File: src/rtl/vec_lane_seq.sv
// Vector lane sequencer: issues 16 half-precision lanes to a combinational ALU one per cycle and assembles the result.
// Optional per-lane masking is compiled in with VSEQ_LANE_MASK_EN.
module vec_lane_seq #(
  parameter int LANES  = 16,
  parameter int LANE_W = 16
) (
  input  logic                      clk_i,
  input  logic                      rst_i,
  input  logic                      start_i,
  input  logic [3:0]                opcode_i,
  input  logic [LANES*LANE_W-1:0]   vec_a_i,
  input  logic [LANES*LANE_W-1:0]   vec_b_i,
`ifdef VSEQ_LANE_MASK_EN
  input  logic [LANES-1:0]          lane_mask_i,
`endif
  output logic [LANE_W-1:0]         lane_op_1_o,
  output logic [LANE_W-1:0]         lane_op_2_o,
  output logic [3:0]                lane_opcode_o,
  input  logic [LANE_W-1:0]         lane_result_i,
  output logic                      busy_o,
  output logic                      done_o,
  output logic [LANES*LANE_W-1:0]   result_o
);

  localparam int CW = $clog2(LANES);
  localparam logic [CW-1:0] LAST_LANE = CW'(LANES - 1);

  localparam logic [3:0] OP_VADD = 4'b0000;
  localparam logic [3:0] OP_VDOT = 4'b0001;
  localparam logic [3:0] OP_SMUL = 4'b0010;
  localparam logic [3:0] OP_NOP  = 4'b1111;

  typedef logic [LANES-1:0][LANE_W-1:0] vec_t;

  typedef enum logic [2:0] {
    S_IDLE,
    S_LANE,
    S_DOT_MUL,
    S_DOT_ADD,
    S_DONE
  } state_t;

  state_t              state_q, state_d;
  logic [CW-1:0]       cnt_q, cnt_d;
  vec_t                a_q, a_d;
  vec_t                b_q, b_d;
  vec_t                res_q, res_d;
  logic [3:0]          op_q, op_d;
  logic [LANE_W-1:0]   acc_q, acc_d;
  logic [LANE_W-1:0]   prod_q, prod_d;
  logic                lane_act;

`ifdef VSEQ_LANE_MASK_EN
  logic [LANES-1:0]    mask_q, mask_d;
  assign lane_act = mask_q[cnt_q];
`else
  assign lane_act = 1'b1;
`endif

  always_ff @(posedge clk_i) begin
    if (rst_i) begin
      state_q <= S_IDLE;
      cnt_q   <= '0;
      a_q     <= '0;
      b_q     <= '0;
      res_q   <= '0;
      op_q    <= OP_NOP;
      acc_q   <= '0;
      prod_q  <= '0;
`ifdef VSEQ_LANE_MASK_EN
      mask_q  <= '1;
`endif
    end else begin
      state_q <= state_d;
      cnt_q   <= cnt_d;
      a_q     <= a_d;
      b_q     <= b_d;
      res_q   <= res_d;
      op_q    <= op_d;
      acc_q   <= acc_d;
      prod_q  <= prod_d;
`ifdef VSEQ_LANE_MASK_EN
      mask_q  <= mask_d;
`endif
    end
  end

  always_comb begin
    state_d       = state_q;
    cnt_d         = cnt_q;
    a_d           = a_q;
    b_d           = b_q;
    res_d         = res_q;
    op_d          = op_q;
    acc_d         = acc_q;
    prod_d        = prod_q;
`ifdef VSEQ_LANE_MASK_EN
    mask_d        = mask_q;
`endif
    lane_op_1_o   = '0;
    lane_op_2_o   = '0;
    lane_opcode_o = OP_NOP;

    case (state_q)
      S_IDLE: begin
        if (start_i) begin
          a_d   = vec_t'(vec_a_i);
          b_d   = vec_t'(vec_b_i);
          op_d  = opcode_i;
          cnt_d = '0;
          res_d = '0;
`ifdef VSEQ_LANE_MASK_EN
          mask_d = lane_mask_i;
`endif
          case (opcode_i)
            OP_VADD, OP_SMUL: state_d = S_LANE;
            OP_VDOT: begin
              acc_d   = '0;
              state_d = S_DOT_MUL;
            end
            default: state_d = S_DONE;
          endcase
        end
      end

      S_LANE: begin
        lane_op_1_o = (op_q == OP_SMUL) ? a_q[0] : a_q[cnt_q];
        lane_op_2_o = b_q[cnt_q];
        // A masked lane passes operand a through unchanged instead of the ALU result.
        if (lane_act) begin
          lane_opcode_o = op_q;
          res_d[cnt_q]  = lane_result_i;
        end else begin
          res_d[cnt_q]  = a_q[cnt_q];
        end
        if (cnt_q == LAST_LANE) begin
          state_d = S_DONE;
        end else begin
          cnt_d = cnt_q + CW'(1);
        end
      end

      S_DOT_MUL: begin
        lane_op_1_o = a_q[cnt_q];
        lane_op_2_o = b_q[cnt_q];
        if (lane_act) begin
          lane_opcode_o = OP_VDOT;
          prod_d        = lane_result_i;
        end
        state_d = S_DOT_ADD;
      end

      S_DOT_ADD: begin
        lane_op_1_o = acc_q;
        lane_op_2_o = prod_q;
        if (lane_act) begin
          lane_opcode_o = OP_VADD;
          acc_d         = lane_result_i;
        end
        if (cnt_q == LAST_LANE) begin
          res_d    = '0;
          res_d[0] = acc_d;
          state_d  = S_DONE;
        end else begin
          cnt_d   = cnt_q + CW'(1);
          state_d = S_DOT_MUL;
        end
      end

      S_DONE: state_d = S_IDLE;

      default: state_d = S_IDLE;
    endcase
  end

  assign busy_o   = (state_q == S_LANE) || (state_q == S_DOT_MUL) || (state_q == S_DOT_ADD);
  assign done_o   = (state_q == S_DONE);
  assign result_o = res_q;

endmodule

File: config.mk
export PLATFORM = ihp-sg13g2
export DESIGN_NAME = vec_lane_seq
export DESIGN_NICKNAME = d
export VERILOG_FILES = /design/src/rtl/vec_lane_seq.sv
export SDC_FILE = /design/constraint.sdc
export NUM_CORES = 2
export LEC_CHECK = 0
export CAP_MARGIN = 20
export CORE_MARGIN = 24
export CORE_UTILIZATION = 30
export DETAILED_ROUTE_END_ITERATION = 8
export DONT_BUFFER_PORTS = 1
export GPL_TIMING_DRIVEN = 1
export PLACE_DENSITY = 0.44
export SYNTH_ARGS = -nofsm -noshare
export SYNTH_HDL_FRONTEND = slang
export SYNTH_SLANG_ARGS = --single-unit
File: constraint.sdc
create_clock -name clk_i -period 1.4 [get_ports clk_i]
set_input_delay 0.28 -clock clk_i [delete_from_list [all_inputs] [get_ports clk_i]]
set_output_delay 0.28 -clock clk_i [all_outputs]
set_load 0.03 [all_outputs]
**Word-level counts from Yosys, hierarchy flattened**

Cells that the tools add are included.

- Logic and storage cells: 110
- Output and inout port bits: 294
- Register bits after elaboration: 811

- Mux-type cells: 25
- Add/subtract/negate cells: 1
- Equality and inequality tests: 13
- Order comparisons: 2
- Reduce and logical (&&, ||, !) cells: 16

Operators with widths:

| cell | number |
|---|---|
| 256-bit one-hot mux with 3 select lines | 1 |
| 256-bit 2-to-1 mux | 2 |
| 256-bit bitwise mux | 1 |
| 16-bit binary-select mux with 4-bit select | 2 |
| 16-bit 2-to-1 mux | 6 |
| 16-bit demux with 4-bit select | 1 |
| 16-bit one-hot mux with 2 select lines | 2 |
| 16-bit one-hot mux with 3 select lines | 1 |
| 3-bit one-hot mux with 4 select lines | 1 |
| 4-bit one-hot mux with 3 select lines | 1 |
| 3-bit 2-to-1 mux | 3 |
| 3-bit AND reduction | 3 |
| 4-bit by 2-bit equality test with 1-bit output (second input constant) | 2 |
| 4-bit 2-to-1 mux | 2 |
| 2-bit inequality test (second input constant) | 4 |
| 4-bit one-hot mux with 2 select lines | 1 |
| 3-bit by 2-bit equality test with 1-bit output (second input constant) | 2 |
| 3-bit one-hot mux with 2 select lines | 1 |
| 2-bit OR reduction | 3 |
| 4-bit by 5-bit < comparator with 1-bit output (second input constant) | 1 |
| 4-bit by 1-bit adder with 4-bit output (second input constant) | 1 |
| 4-bit by 1-bit equality test with 1-bit output (second input constant) | 1 |
| 4-bit equality test (second input constant) | 1 |
| 4-bit by 1-bit >= comparator with 1-bit output (second input constant) | 1 |
| other kinds (10) | 13 |

**Longest topological paths before layout**

- Depth after elaboration: 6
- Mapped depth: 11

**Worst setup path before layout**

No wires, ideal clock.

- Path kind: register to output
- Start point: register cnt_q[0]
- End point: output lane_op_2_o[5]
- Arrival time: 1.259 ns
- Stages on the path, launching flop included: 9
- Setup slack: -0.139 ns
- Required time: 1.120 ns
- Path buffers: 5
- Cell sequence: dfrbpq_1 buf_4 buf_16 buf_8 buf_8 buf_4 mux4_1 a22oi_1 nand3_1

- Cells in the longest elaborated chain, start to end: 3

RTL lines:

| item | line | source |
|---|---|---|
| start: declaration | 44 | `logic [CW-1:0] cnt_q, cnt_d;` |
| start signal: assignment | 75 | `cnt_q <= cnt_d;` |
| 16-bit binary-select mux with 4-bit select | 128, 145 |  |
| 16-bit 2-to-1 mux (not written as such) | 128, 145 |  |
| 16-bit one-hot mux with 2 select lines | 104 | `case (state_q)` |
| end: declaration | 17 | `output logic [LANE_W-1:0] lane_op_2_o,` |

No other way between the ends. The select of a mux whose other input is x is not followed.

**Worst setup path after layout**

- Start point: register cnt_q[0]
- End point: output lane_op_1_o[3]

- Cells in the longest elaborated chain, start to end: 4

RTL lines:

| item | line | source |
|---|---|---|
| 16-bit binary-select mux with 4-bit select * | 127, 144 |  |
| 16-bit 2-to-1 mux (not written as such) * | 127, 144 |  |
| 16-bit 2-to-1 mux | 127 | `lane_op_1_o = (op_q == OP_SMUL) ? a_q[0] : a_q[cnt_q];` |
| 16-bit one-hot mux with 3 select lines * | 104 |  |
| end: declaration | 16 | `output logic [LANE_W-1:0] lane_op_1_o,` |

Every way passes the cells marked *; elsewhere a longest branch is shown, timed or not. The select of a mux whose other input is x is not followed.

==> impl_metrics.json <==
{
  "status": "finished, violations left",
  "violations": "max-fanout violations, negative setup slack",
  "ys_types": 37,
  "vias": 33300,
  "fin_crit_ns": 2.10,
  "first_global_vias": 35200,
  "routabilityCongestion": 0.596,
  "drv_fanout": 1,
  "routedWlPerCell_um": 39.8,
  "grt_first_pass_wirelength_um": 319000,
  "core_mm2": 0.237,
  "powerDensity_mw_per_mm2": 772,
  "rows": 128,
  "cp_max_fo": 8,
  "avgSynthCellArea_um2": 18.4,
  "clockBufferDepth": 3,
  "hold_path.class": "primary input to flip-flop",
  "ys_seq_elements": 811,
  "stdcell_area_mm2": 0.0999,
  "clkSinkCount": 811,
  "start_util": 0.304,
  "insertion_delay_ns": 0.38,
  "dr.pass1.iters": 5,
  "synth-warning-count": 1,
  "power_leakage_nw": 9340,
  "path_delay_family": "buffers and inverters",
  "finalCritPeriodShare": 1.50,
  "root_buffer": "buf_16",
  "crit_required_ns": 1.12,
  "remaining_drc_errors": 0,
  "grt_max_degree": 17,
  "worst_slack_ns": -0.704,
  "grt_remaining_overflow": 0,
  "syn_area_mm2": 0.0720,
  "synthCells": 3905,
  "ff2ff_path_depth": 10,
  "dr_wl_metal4_um": 4260,
  "crit_type": "flip-flop to output pin",
  "tap_cells": 0,
  "numCtsBuffers": 119,
  "placed_area_mm2": 0.0821,
  "dieWidth_um": 538,
  "vias_per_cell": 5.67,
  "arrival_ns": 1.82,
  "worstHoldStart": "vec_a_i[115]",
  "metal2Wirelength_um": 111000,
  "startpoint": "cnt_q[0]",
  "die_area_mm2": 0.289,
  "synth_area_leader_cell": "dfrbpq_1",
  "htreeDepth": 4,
  "wl_metal3_um": 118000,
  "slew_headroom": 0.863,
  "clock_skew_ns": 0.00798,
  "antenna_left": 0,
  "tritoncts": "built",
  "cp_num_cells": 10,
  "worstMarginPinSlew_ns": 0.344,
  "grt_antenna_before_repair": 7,
  "r2r-start": "cnt_q[0]",
  "gr-usage-all-layers": 0.102,
  "dp_hpwl_um": 189000,
  "hold_viol_final": 0,
  "setup_viol": 211,
  "clkTransAtPathRegs_ns": 0.03,
  "endpoint_kind": "output pin",
  "worst-path-buf-inv": 5,
  "synth.most_common_cell": "nand2_1",
  "wl_um": 233000,
  "portBuffers": 0,
  "area_growth_pct": 38.7,
  "die_h_um": 538,
  "max_freq_mhz": 475,
  "whs_path_depth": 3,
  "netlist.area_leader.share": 0.552,
  "cp_slowest_stage_delay_ns": 0.23,
  "drive_gt1_frac": 0.135,
  "ys_top_cells_by_area": "dfrbpq_1, nand2_1, a21oi_1, mux4_1, a21o_1",
  "finalMaxSlewViolations": 0,
  "io_pins": 829,
  "critPathSlowestCell": "dfrbpq_2",
  "yosysSeqAreaShare": 0.552,
  "cp_cell_sequence": "buf_16 -> buf_8 -> buf_16 -> buf_2 -> mux4_1 -> nor2_2 -> nor4_2 -> o21ai_1 -> o21ai_1 -> buf_8",
  "startpoint_type": "flip-flop",
  "drt-initial-drc-count": 1659,
  "ys_top_cells_by_count": "nand2_1, dfrbpq_1, a21oi_1",
  "rsz0062_at_grt": "true",
  "dpl_worst_slack_ns": -0.521,
  "nets": 6384,
  "ys.flop_type": "dfrbpq_1",
  "irDropWorstVdd_mv": 16.4,
  "maxCapViolCount": 0
}
report_power, final:
part           internal [mW]  total [mW]  switching (mW)
clock network           13.5        20.9            7.39
logic                   10.0        19.4            9.38
registers               35.5        36.9            1.37
flip-flops by register name, summed over array words and instances, names as in the netlist:
name	flops
b_q	256
acc_q	16
cnt_q	4
state_q	3
op_q	4
result_o	256
prod_q	16
a_q	256
final cells by class:
cell class / count / area [um^2]
inverters: 24 / 145
diodes: 12 / 65.3
repair buffers: 1391 / 21000
fillers: 14000 / 137000
clock buffers: 130 / 5900
multi-input cells: 2691 / 27200
flip-flops and latches: 811 / 39700
tie cells: 811 / 5890
cell families after synthesis:
logic type / share of synthesized area
mux: 0.0713
flops: 0.552
simple gates: 0.167
compound gates: 0.130
other cells: 0.000101
buf+inv: 0.0789
xor+xnor: 0.00101
path summary, 6_finish.rpt:
| path | to | slack, ns |
|---|---|---|
| worst max register to register | result_o[3] | -0.10 |
| worst min register to register | b_q[161] | 0.29 |
| worst max-delay path | lane_op_1_o[3] | -0.70 |
| worst min-delay path | a_q[115] | 0.12 |
routing by layer:
layer / vias to the layer above / GRT usage / share of wire
Metal1: 17100 / - / -
Metal2: 15600 / 0.221 / 0.47
Metal3: 527 / 0.187 / 0.51
Metal4: 14 / 0.00127 / 0.018
Metal5: - / 0 / 0.00051
cells in the final DEF, fill, tap and decap left out, types with 28 or more instances in the layout:
cell type	n
tiehi	811
buf_8	188
o21ai_1	47
a22oi_1	129
nor2_2	28
nand2_1	1064
buf_16	177
a21o_1	193
nand3_1	30
buf_1	360
buf_4	132
a21oi_1	529
mux2_1	50
nand2_2	65
dlygate4sd3_1	534
nor2_1	322
buf_2	130
dfrbpq_1	807
mux4_1	110
worst reg2reg max path, delay by kind of cell, from the launching register on:
family          cells  stage delay, ns
simple gates        2            0.34
compound gates      2            0.21
flops               1            0.23
buf+inv             6            0.60
stage by stage:
stage | util | power [mW] | hold WS (ns) | setup TNS (ns) | instances
after floorplan | - | 47.8 | 0.277 | -0.0156 | 4715
after global placement | 0.346 | 53.1 | 0.286 | -98.73 | 5140
after detailed placement | 0.347 | 53.1 | 0.289 | -113.34 | 5144
after CTS | 0.416 | 76.2 | 0.00656 | -66.21 | 5839
after global routing | 0.421 | 80.0 | 0.0214 | -70.50 | 5862
final | 0.422 | 77.1 | 0.125 | -28.73 | 5870
timing repair:
action                                 4_1_cts  5_1_grt
endpoints found under the hold margin      626        1
gates cloned                                 0        0
setup endpoints to repair                  773      780
resized for setup                          207      180
hold buffers                               533        1
pin swaps                                   72       61
setup buffers                               39       20
No activity file was read; power rests on OpenSTA's default activity.
